### src/rtl/imem_fetch_port_if.sv
// Fetch-port bundle: valid/ready request/response plus the program-write port.
// The master side is the fetch stage or programmer; the slave side is the memory.
interface imem_fetch_port_if #(
  parameter int unsigned ADDR_W = 32,
  parameter int unsigned DATA_W = 32
);
  logic              req_valid;
  logic              req_ready;
  logic [ADDR_W-1:0] req_addr;
  logic              rsp_valid;
  logic              rsp_ready;
  logic [DATA_W-1:0] rsp_data;
  logic              rsp_fault;
  logic              flush;
  logic              wea;
  logic [ADDR_W-1:0] waddr;
  logic [DATA_W-1:0] wdata;

  modport master (
    output req_valid, req_addr, rsp_ready, flush, wea, waddr, wdata,
    input  req_ready, rsp_valid, rsp_data, rsp_fault
  );

  modport slave (
    input  req_valid, req_addr, rsp_ready, flush, wea, waddr, wdata,
    output req_ready, rsp_valid, rsp_data, rsp_fault
  );
endinterface

### src/rtl/imem_fetch_port.sv
// Instruction memory with a registered, 1-cycle-latency valid/ready fetch port,
// range/alignment fault reporting, fetch flush and an independent program-write port.
module imem_fetch_port #(
  parameter int unsigned       DATA_W    = 32,
  parameter int unsigned       ADDR_W    = 32,
  parameter int unsigned       DEPTH     = 32,
  parameter bit                BYTE_ADDR = 1'b0,
  parameter logic [DATA_W-1:0] NOP_WORD  = '0
) (
  input  logic            clka,
  input  logic            rsta_n,
  imem_fetch_port_if.slave bus
);

  localparam int unsigned IDX_W = (DEPTH > 1) ? $clog2(DEPTH) : 1;

  typedef enum logic {S_EMPTY, S_FULL} state_t;

  state_t state, state_n;

  // Filled with NOP_WORD at power-up only; reset never touches the array.
  logic [DATA_W-1:0] mem [DEPTH] = '{default: NOP_WORD};

  logic [ADDR_W-1:0] ridx_full, widx_full;
  logic [IDX_W-1:0]  ridx, widx;
  logic              rd_ok, wr_ok, wr_en;
  logic [DATA_W-1:0] rd_word;
  logic [DATA_W-1:0] data_q;
  logic              fault_q;
  logic              ready_c, accept_c;

  // Address decode; upper bits take part in the range compare so they fault.
  assign ridx_full = BYTE_ADDR ? (bus.req_addr >> 2) : bus.req_addr;
  assign widx_full = BYTE_ADDR ? (bus.waddr >> 2)    : bus.waddr;
  assign ridx      = ridx_full[IDX_W-1:0];
  assign widx      = widx_full[IDX_W-1:0];
  assign rd_ok     = (ridx_full < ADDR_W'(DEPTH)) && !(BYTE_ADDR && (bus.req_addr[1:0] != 2'b00));
  assign wr_ok     = (widx_full < ADDR_W'(DEPTH)) && !(BYTE_ADDR && (bus.waddr[1:0]    != 2'b00));
  assign wr_en     = bus.wea && wr_ok;

  // Write-first bypass when a write and a fetch hit the same word on one edge.
  assign rd_word = (wr_en && (widx == ridx)) ? bus.wdata : mem[ridx];

  assign ready_c  = !bus.flush && ((state == S_EMPTY) || bus.rsp_ready);
  assign accept_c = bus.req_valid && ready_c;

  always_ff @(posedge clka) begin
    if (wr_en) begin
      mem[widx] <= bus.wdata;
    end
  end

  always_ff @(posedge clka or negedge rsta_n) begin
    if (!rsta_n) begin
      state   <= S_EMPTY;
      data_q  <= '0;
      fault_q <= 1'b0;
    end else begin
      state <= state_n;
      if (accept_c) begin
        data_q  <= rd_ok ? rd_word : NOP_WORD;
        fault_q <= !rd_ok;
      end
    end
  end

  // Flush beats both stall and accept; a consume without accept drains the slot.
  always_comb begin
    state_n = state;
    case (state)
      S_EMPTY: begin
        if (accept_c) state_n = S_FULL;
      end
      S_FULL: begin
        if (bus.flush)                       state_n = S_EMPTY;
        else if (!accept_c && bus.rsp_ready) state_n = S_EMPTY;
      end
      default: state_n = S_EMPTY;
    endcase
  end

  assign bus.req_ready = ready_c;
  assign bus.rsp_valid = (state == S_FULL);
  assign bus.rsp_data  = data_q;
  assign bus.rsp_fault = fault_q;

endmodule

### src/flat_wrapper.sv
// flat-port wrapper written by rule: the top's interface ports become plain ports
module imem_fetch_port_flat 
#(
  parameter int unsigned       DATA_W    = 32,
  parameter int unsigned       ADDR_W    = 32,
  parameter int unsigned       DEPTH     = 32,
  parameter bit                BYTE_ADDR = 1'b0,
  parameter logic [DATA_W-1:0] NOP_WORD  = '0
)
  (clka, rsta_n, bus_req_valid, bus_req_addr, bus_rsp_ready, bus_flush, bus_wea, bus_waddr, bus_wdata, bus_req_ready, bus_rsp_valid, bus_rsp_data, bus_rsp_fault);
  imem_fetch_port_if #(.ADDR_W(ADDR_W), .DATA_W(DATA_W)) bus_i ();
  input  logic clka;
  input  logic rsta_n;
  input wire logic [$bits(bus_i.req_valid)-1:0] bus_req_valid;
  input wire logic [$bits(bus_i.req_addr)-1:0] bus_req_addr;
  input wire logic [$bits(bus_i.rsp_ready)-1:0] bus_rsp_ready;
  input wire logic [$bits(bus_i.flush)-1:0] bus_flush;
  input wire logic [$bits(bus_i.wea)-1:0] bus_wea;
  input wire logic [$bits(bus_i.waddr)-1:0] bus_waddr;
  input wire logic [$bits(bus_i.wdata)-1:0] bus_wdata;
  output wire logic [$bits(bus_i.req_ready)-1:0] bus_req_ready;
  output wire logic [$bits(bus_i.rsp_valid)-1:0] bus_rsp_valid;
  output wire logic [$bits(bus_i.rsp_data)-1:0] bus_rsp_data;
  output wire logic [$bits(bus_i.rsp_fault)-1:0] bus_rsp_fault;
  assign bus_i.req_valid = bus_req_valid;
  assign bus_i.req_addr = bus_req_addr;
  assign bus_i.rsp_ready = bus_rsp_ready;
  assign bus_i.flush = bus_flush;
  assign bus_i.wea = bus_wea;
  assign bus_i.waddr = bus_waddr;
  assign bus_i.wdata = bus_wdata;
  assign bus_req_ready = bus_i.req_ready;
  assign bus_rsp_valid = bus_i.rsp_valid;
  assign bus_rsp_data = bus_i.rsp_data;
  assign bus_rsp_fault = bus_i.rsp_fault;
  imem_fetch_port #(.DATA_W(DATA_W), .ADDR_W(ADDR_W), .DEPTH(DEPTH), .BYTE_ADDR(BYTE_ADDR), .NOP_WORD(NOP_WORD)) u_core (.clka(clka), .rsta_n(rsta_n), .bus(bus_i));
endmodule
### config.mk
export PLATFORM = asap7
export DESIGN_NAME = imem_fetch_port_flat
export DESIGN_NICKNAME = d
export VERILOG_FILES = /design/src/rtl/imem_fetch_port_if.sv /design/src/rtl/imem_fetch_port.sv /design/src/flat_wrapper.sv
export SDC_FILE = /design/constraint.sdc
export NUM_CORES = 1
export LEC_CHECK = 0
export BUFFER_PORTS_ARGS = -buffer_cell BUFx2_ASAP7_75t_R
export CAP_MARGIN = 20
export CORE_MARGIN = 1
export CORE_UTILIZATION = 45
export CORNER = BC
export DETAILED_ROUTE_END_ITERATION = 10
export SYNTH_ARGS = -nofsm -noshare
export SYNTH_HDL_FRONTEND = slang
export SYNTH_SLANG_ARGS = --single-unit
### constraint.sdc
# times in ps, capacitances in fF
create_clock -name clka -period 305 [get_ports clka]
set_input_delay 30.5 -clock clka [delete_from_list [all_inputs] [get_ports clka]]
set_output_delay 30.5 -clock clka [all_outputs]
set_load 2 [all_outputs]
==> flow_summary.json, run 1 <==
{
  "r2r_slack_ps": 40,
  "ant_nets": 0,
  "drv_slew": 0,
  "clk_pin_slew_ps": 14,
  "finalCritPeriodShare_pct": 86.89,
  "grt_overflow": 0,
  "period_minus_slack_ps": 265.0,
  "finClkSkew_ps": 11.61,
  "tightest_slew_ps": 195.4,
  "required_ps": 373,
  "maxCapViolCount": 0,
  "crit_family": "simple AND/OR/NAND/NOR gates",
  "critPathBufInv": 1,
  "cpPeakStageDelay_ps": 46,
  "r2r_end": "u_core.bus.rsp_data[21]",
  "timing.fmax_mhz": 3773,
  "hold_violations": 0,
  "synth_cells": 5459,
  "min_path_cells": 3,
  "p_int_uw": 7542,
  "m3_usage_pct": 25.64,
  "start_kind": "flop",
  "finalSetupViolations": 0,
  "gp_congestion": 0.5765,
  "ios": 137,
  "layout.nets": 5579,
  "synth_seq_cells": 1058,
  "cts_num_sinks": 1058,
  "seq_power_share_pct": 52.0,
  "ff2ff_path_depth": 7,
  "hold_class": "in2reg",
  "switchingPower_uw": 2320,
  "drive_gt1_share_pct": 24.46,
  "seq_area_frac_synth_pct": 43.35,
  "cts-root-buf": "BUFx8",
  "cts_buffers": 55,
  "dieArea_um2": 1760,
  "grtUsagem2_pct": 30.40,
  "power.density_nw_per_um2": 13130,
  "yosysWarnings": 1,
  "rsz0062_at_grt": "no",
  "die_w_um": 41.96,
  "path_max_fanout": 18,
  "ir_drop_uv": 6348,
  "wl_per_cell_um": 3.153,
  "grt_pass1_vias": 41910,
  "place_inst": 5712,
  "dr.first_iter.drc_count": 1232,
  "diodes": 0,
  "hp-start": "bus_wdata[7]",
  "layoutNonFillerInstCount": 5891,
  "power_frac_comb_pct": 6.3,
  "tritoncts": "done",
  "grt_max_degree": 50,
  "htree_levels": 2,
  "port_buffers": 136,
  "status": "completed",
  "insertion_delay_ps": 89,
  "crit_slowest_cell": "DFFASRHQNx1",
  "fin_ws_ps": 39.98,
  "whs_ps": 8.487,
  "min_to": "u_core.mem[28][7]",
  "fin_setup_tns_ps": 0,
  "synth_area_um2": 718.5,
  "coreArea_um2": 1584,
  "worst-endpoint-arrival_ps": 333,
  "busiest_layer": "M2",
  "p_leak_uw": 0.5016,
  "path_cells": "NOR2x1 -> OR3x1 -> OR5x1 -> NOR3x1 -> BUFx6f -> AO22x1 -> AO21x1",
  "syn2layout_area_growth_pct": 4.556,
  "wl_um": 18580,
  "track_usage_pct": 12.28,
  "viasPerCell": 8.293,
  "clock_power_share_pct": 41.7,
  "swShare_pct": 23.52,
  "start_util_pct": 45.36,
  "timing.rr.start": "u_core.bus.rsp_valid",
  "row_count": 147,
  "fillers": 7873,
  "post_synth.cell_area_avg_um2": 0.1316,
  "grt_pass1_wl_um": 26450,
  "dpl.hpwl_um": 11720,
  "critPathKind": "reg2reg",
  "grt_use_m4_pct": 1.915,
  "die_h_um": 41.96,
  "endpoint_kind": "flop",
  "slew_headroom_pct": 38.94,
  "synth.distinct_cells": 30,
  "drt-pass1-iter-count": 6,
  "dpl_worst_slack_ps": 12.04,
  "drc": 0,
  "clockBufferDepth": 3,
  "num_vias": 48850
}
[cell usage after synthesis]
cell type | number | share of area, %
TIEHIx1 | 1 | 0.0061
NAND2x1 | 428 | 5.2
AND2x2 | 279 | 3.4
BUFx2 | 387 | 3.9
AND3x1 | 34 | 0.41
BUFx12f | 18 | 0.66
DFFHQNx1 | 1024 | 42
NOR2x1 | 836 | 10
DFFASRHQNx1 | 34 | 1.8
AO22x1 | 38 | 0.69
AO21x1 | 1139 | 14
NOR3x1 | 1 | 0.022
BUFx6f | 82 | 1.7
OAI21x1 | 18 | 0.29
OR3x1 | 122 | 1.5
OR5x1 | 11 | 0.18
AOI21x1 | 2 | 0.032
INVx1 | 287 | 1.7
OA31x2 | 26 | 0.79
OR4x1 | 8 | 0.11
OA211x2 | 256 | 4.2
OR2x2 | 6 | 0.073
AND2x4 | 1 | 0.020
AOI221x1 | 76 | 2.2
XOR2x2 | 5 | 0.11
OA21x2 | 199 | 2.8
BUFx3 | 30 | 0.37
AOI22x1 | 52 | 1.1
AO221x1 | 32 | 0.65
NOR2x2 | 27 | 0.55
[logic make-up (layout without fill, tap and decap cells)]
group	count (synthesis)	after routing	share of synthesized area [%]
XOR/XNOR	5	5	0.1116
AO/OA/AOI/OAI	1838	1838	26.53
buffers and inverters	804	835	8.361
other	1	34	0.006088
flip-flops	1058	1058	43.35
AND/OR/NAND/NOR	1753	1753	21.64
[metal layers]
metal	wire length, um	part of all wire (%)
M4	1580	8.5
M7	0	0
M3	9056	49
M5	297	1.6
M6	0	0
M2	7640	41
[registers in the layout, indices dropped and copies added, names as in the netlist]
name	flops
u_core.mem	1024
u_core.bus.rsp_data	32
u_core.bus.rsp_fault	1
u_core.bus.rsp_valid	1
[worst max path at each step]
stage | startpoint | depth (start not counted) | endpoint | slack (ps)
6_report | u_core.bus.rsp_valid | 7 | u_core.bus.rsp_data[21] | 40
3_5_place_dp | bus_waddr[6] | 10 | u_core.mem[30][17] | 12
5_1_grt | u_core.bus.rsp_valid | 7 | u_core.bus.rsp_data[8] | 41
4_1_cts | u_core.bus.rsp_valid | 7 | u_core.bus.rsp_data[8] | 50
2_1_floorplan | bus_waddr[6] | 9 | u_core.mem[1][11] | 65
3_3_place_gp | bus_waddr[6] | 10 | u_core.mem[30][17] | 14
[area by class of cell]
type	count	area [um2]	area share, %
tie	34	1.487	0.1980
multi-input combinational	3596	347.0	46.19
inverter	287	12.64	1.683
tap	368	10.73	1.428
clock buffer	91	23.55	3.135
clock inverter	12	1.064	0.1417
timing repair buffer	445	43.26	5.759
sequential	1058	311.5	41.46
[cell usage in the layout (no fill, tap or decap), drive strengths merged, types with 76 or more instances in the layout]
| cell type | n |
|---|---|
| INV | 299 |
| OA21 | 199 |
| BUF | 536 |
| OA211 | 256 |
| AOI221 | 76 |
| DFFHQN | 1024 |
| OR3 | 122 |
| AO21 | 1139 |
| AND2 | 280 |
| NAND2 | 428 |
| NOR2 | 863 |
[worst register-to-register path: cells and delay by family (launching register included)]
family / cells / stage delay, ps
simple gates: 4 / 126
buf+inv: 1 / 26
compound gates: 2 / 52
flops: 1 / 45
[power groups by stage]
stage	logic [uW]	registers (uW)	clock network (uW)
after CTS	624	5130	4130
after global routing	649	5120	4270
final	626	5120	4110
after floorplan	451	5320	0
after detailed placement	599	5320	0
after global placement	601	5320	0
[timing repair]
item                                    CTS  global route
setup buffers                             0             0
hold buffers                             76             0
gates resized for setup                   0             0
endpoints found under the hold margin  1009             0
[through the flow]
stage | cell area (um2) | util (%) | power [uW]
6_report | 751.2 | 47.43 | 9862
2_1_floorplan | 719.9 | - | 5767
3_3_place_gp | 721.1 | 45.52 | 5917
4_1_cts | 751.2 | 47.43 | 9889
3_5_place_dp | 721.1 | 45.52 | 5915
5_1_grt | 751.2 | 47.43 | 10040
Power figures use the tool's default switching activity.
==> inputs of run 2 (changes only) <==
- BUFFER_PORTS_ARGS: -buffer_cell BUFx2_ASAP7_75t_R -> default
- CORE_UTILIZATION: 45 -> 64
- DONT_BUFFER_PORTS: default -> 1
- PLACE_DENSITY: default -> 0.82
==> flow_summary.json, run 2 (synthesis gave the netlist of run 1 again) <==
{
  "dieArea_um2": 1261,
  "row_count": 123,
  "crit_path_frequent_cell": "BUFx24",
  "timing.rr.start": "u_core.bus.rsp_valid",
  "hold_violations": 0,
  "critPathBufInv": 4,
  "largest_reg_flops": 1024,
  "utilization_pct": 67.22,
  "clockBufferDepth": 3,
  "die_w_um": 35.51,
  "drt-pass1-iter-count": 4,
  "track_usage_pct": 15.36,
  "tightest_slew_ps": 361.5,
  "cts_num_sinks": 1058,
  "hold_class": "in2reg",
  "die_h_um": 35.51,
  "ant_nets": 0,
  "htree_levels": 2,
  "drv_slew": 78,
  "start_util_pct": 64.72,
  "grt_overflow": 0,
  "rsz0062_at_grt": "no",
  "grt_max_degree": 251,
  "finalSetupViolations": 9,
  "wl_per_cell_um": 2.926,
  "fin_ws_ps": -18.59,
  "fin_setup_tns_ps": -117.3,
  "cts_buffers": 52,
  "path_max_fanout": 140,
  "start_kind": "primary input",
  "maxCapViolCount": 0,
  "grt_pass1_wl_um": 24580,
  "clk_pin_slew_ps": 16,
  "slew_headroom_pct": -12.96,
  "p_leak_uw": 0.5026,
  "period_minus_slack_ps": 323.6,
  "ios": 137,
  "min_path_cells": 3,
  "crit_slowest_cell": "AND2x2",
  "placed_area_um2": 707.7,
  "crit_family": "buffers and inverters",
  "power.density_nw_per_um2": 12810,
  "cpPeakStageDelay_ps": 48,
  "dpl_worst_slack_ps": -68.34,
  "min_to": "u_core.mem[29][27]",
  "r2r_end": "u_core.bus.rsp_data[18]",
  "m3WireLength_um": 7994,
  "worst-endpoint-arrival_ps": 390,
  "layout.nets": 5497,
  "drive_gt1_share_pct": 23.30,
  "viasPerCell": 8.550,
  "critPathKind": "in2reg",
  "layout_commonest_cell": "AO21x1",
  "num_vias": 49130,
  "dpl.hpwl_um": 9999,
  "endpoint_kind": "flop",
  "diodes": 0,
  "r2r_slack_ps": 47,
  "dr.first_iter.drc_count": 1331,
  "required_ps": 371,
  "drc": 0,
  "gp_congestion": 0.5844,
  "layout_common_cells": "1139 x AO21x1, 1024 x DFFHQNx1, 835 x NOR2x1",
  "grt_pass1_vias": 42490,
  "route.m4.wl_um": 2815,
  "port_buffers": 0,
  "violations": "max-slew violations, negative setup slack",
  "path_cells": "BUFx24 -> BUFx24 -> BUFx24 -> BUFx24 -> AND2x2 -> AO21x1 -> AOI221x1 -> AO22x1 -> OA21x2 -> AO21x1",
  "finalCritPeriodShare_pct": 106.1,
  "timing.fmax_mhz": 3090,
  "cts-root-buf": "BUFx8",
  "status": "finished, violations left",
  "top_register": "u_core.mem",
  "tritoncts": "done",
  "wl_um": 16810,
  "finClkSkew_ps": 10.69,
  "hp-start": "bus_wdata[27]",
  "stdcell_area_um2": 746.2,
  "m2_length_um": 5691,
  "ff2ff_path_depth": 8,
  "coreArea_um2": 1110,
  "whs_ps": 3.997,
  "syn2layout_area_growth_pct": 3.856,
  "insertion_delay_ps": 87,
  "ir_drop_uv": 7575
}
[run 2: power by group]
| group | switching, uW | leakage (uW) | internal [uW] |
|---|---|---|---|
| clock network | 1880 | 0.0221 | 2000 |
| registers | 0.341 | 0.130 | 5120 |
| logic | 340 | 0.351 | 222 |
[run 2: routing by layer]
| layer | share of wire (%) | track usage [%] | up-vias |
|---|---|---|---|
| M1 | - | - | 18080 |
| M2 | 34 | 36.65 | 26950 |
| M3 | 48 | 31.07 | 3836 |
| M4 | 17 | 5.289 | 252 |
| M5 | 1.8 | 1.998 | 4 |
| M6 | 0.059 | 0 | 0 |
| M7 | 0 | 0 | - |
[run 2: metrics by stage]
step	total power, uW	std cells
after floorplan	5767	5492
after global placement	5703	5487
after detailed placement	5704	5487
after CTS	9519	5727
after global routing	9693	5746
final	9562	5746
[run 2: cell type report]
type	count	area, um2
flip-flops and latches	1058	311.5
inverters	287	12.64
well taps	308	8.981
fillers	5456	363.9
clock inverters	11	1.910
tie cells	34	1.487
repair buffers	366	41.10
multi-input cells	3596	347.2
clock buffers	86	21.40
[run 2: worst max path at each step]
stage                               start                       to  slack (ps)  depth (start not counted)
after global placement    bus_req_addr[0]   u_core.bus.rsp_data[0]         -68                         10
after global routing      bus_req_addr[0]  u_core.bus.rsp_data[23]           4                         10
after floorplan              bus_waddr[6]        u_core.mem[1][11]          65                          9
final                     bus_req_addr[0]  u_core.bus.rsp_data[30]         -19                         10
after CTS                 bus_req_addr[0]  u_core.bus.rsp_data[23]           6                          8
after detailed placement  bus_req_addr[0]  u_core.bus.rsp_data[23]         -68                          8
[run 2: worst reg2reg max path: stages (launching register included)]
cell and delay [ps]:
DFFASRHQNx1 49, NOR2x1 19, OR3x1 26, OR5x1 33, BUFx2 18, INVx1 7, OA21x2 34, BUFx6f 27
AO21x1 27
[run 2: timing repair]
| action | 4_1_cts | 5_1_grt |
|---|---|---|
| endpoints found under the hold margin | 1092 | 2 |
| hold buffers | 143 | 2 |
| resized for setup | 0 | 3 |
| setup endpoints to repair | 0 | 32 |
| setup buffers | 0 | 6 |
==> inputs of run 3 (changes only) <==
- SETUP_SLACK_MARGIN: default -> 40.0
==> flow_summary.json, run 3 (synthesis gave the netlist of run 1 again) <==
{
  "ios": 137,
  "hp-start": "bus_wdata[27]",
  "coreArea_um2": 1110,
  "cts_buffers": 52,
  "tritoncts": "done",
  "critPathKind": "in2reg",
  "htree_levels": 2,
  "status": "finished, violations left",
  "top_register": "u_core.mem",
  "ir_drop_uv": 7541,
  "grt_pass1_wl_um": 24820,
  "critPathLaunch": "bus_req_addr[0]",
  "finalSetupViolations": 0,
  "dr.first_iter.drc_count": 1390,
  "period_minus_slack_ps": 300.0,
  "port_buffers": 0,
  "drv_slew": 88,
  "whs_ps": 3.140,
  "slew_headroom_pct": -26.96,
  "worst-endpoint-arrival_ps": 364,
  "drive_gt1_share_pct": 23.24,
  "maxCapViolCount": 0,
  "violations": "max-slew violations",
  "p_leak_uw": 0.5017,
  "hold_class": "in2reg",
  "grt_overflow": 0,
  "ant_nets": 0,
  "rsz0062_at_grt": "no",
  "fin_setup_tns_ps": 0,
  "dieArea_um2": 1261,
  "die_h_um": 35.51,
  "drt-pass1-iter-count": 4,
  "start_util_pct": 64.72,
  "finalCritPeriodShare_pct": 98.37,
  "power.density_nw_per_um2": 12830,
  "total_power_uw": 9564,
  "viasPerCell": 8.575,
  "hold_violations": 0,
  "layout_common_cells": "1139 x AO21x1, 1024 x DFFHQNx1, 835 x NOR2x1",
  "diodes": 0,
  "insertion_delay_ps": 87,
  "syn2layout_area_growth_pct": 3.730,
  "wl_um": 16970,
  "die_w_um": 35.51,
  "start_kind": "primary input",
  "num_vias": 49240,
  "timing.fmax_mhz": 3333,
  "track_usage_pct": 15.55,
  "clk_pin_slew_ps": 16,
  "grt_pass1_vias": 42700,
  "utilization_pct": 67.14,
  "row_count": 123,
  "drc": 0,
  "timing.rr.start": "u_core.bus.rsp_valid",
  "wl_per_cell_um": 2.955,
  "gp_congestion": 0.5844,
  "largest_reg_flops": 1024,
  "layout.nets": 5493,
  "grt_max_degree": 251,
  "finClkSkew_ps": 9.936,
  "tightest_slew_ps": 406.3,
  "endpoint_kind": "flop",
  "cts_num_sinks": 1058,
  "layout_commonest_cell": "AO21x1",
  "dpl.hpwl_um": 9999,
  "required_ps": 369,
  "cts-root-buf": "BUFx8",
  "path_max_fanout": 118,
  "clockBufferDepth": 3
}
-- run 3: cell type report --
class	count	area, um2
well taps	308	8.981
clock buffers	86	21.40
tie cells	34	1.487
fillers	5455	364.8
repair buffers	362	40.31
flip-flops and latches	1058	311.5
multi-input cells	3596	347.0
inverters	287	12.64
clock inverters	11	1.910
-- run 3: path summary, 6_finish.rpt --
path | slack (ps) | to | cells past startpoint
max in group asynchronous | 251 | u_core.bus.rsp_data[27] | 4
setup / recovery | 5 | u_core.bus.rsp_data[16] | 8
hold / removal | 3 | u_core.mem[29][27] | 3
setup reg to reg | 46 | u_core.bus.rsp_data[18] | 8
hold reg to reg | 40 | u_core.bus.rsp_fault | 1
min in group asynchronous | 13 | u_core.bus.rsp_data[6] | 4
-- run 3: worst max-delay path, stage by stage --
cell      delay, ps
BUFx24           24
BUFx24           24
AND2x2           60
AO21x1           18
AOI221x1         11
AO221x1          24
OA31x2           21
AO21x1           13
-- run 3: power by group --
part	internal [uW]	switching (uW)
logic	219	341
registers	5120	0.345
clock network	2000	1880
total	7340	2220
-- run 3: stage by stage --
| step | instance area (um2) | cells | setup slack, ps |
|---|---|---|---|
| floorplan | 719.9 | 5492 | 64.85 |
| global placement | 707.7 | 5487 | -68.44 |
| detailed placement | 707.7 | 5487 | -68.34 |
| CTS | 743.3 | 5734 | 55.12 |
| global route | 745.3 | 5742 | 44.18 |
| finish | 745.3 | 5742 | 4.965 |
-- run 3: layer usage --
metal,wire length [um],vias up,global-route usage [%],share of wire (%)
M4,2812,259,5.344,17
M2,5755,27130,37.01,34
M7,0,-,0,0
M6,10,0,0,0.059
M1,-,18080,-,-
M5,298,10,1.979,1.8
M3,8091,3769,31.55,48
-- run 3: what timing repair did --
action / 4_1_cts / 5_1_grt
hold buffers: 143 / 2
endpoints found under the hold margin: 1092 / 2
pin swaps: 0 / 1
setup buffers: 1 / 0
resized for setup: 0 / 1
setup endpoints to repair: 32 / 32
gates cloned: 6 / 4
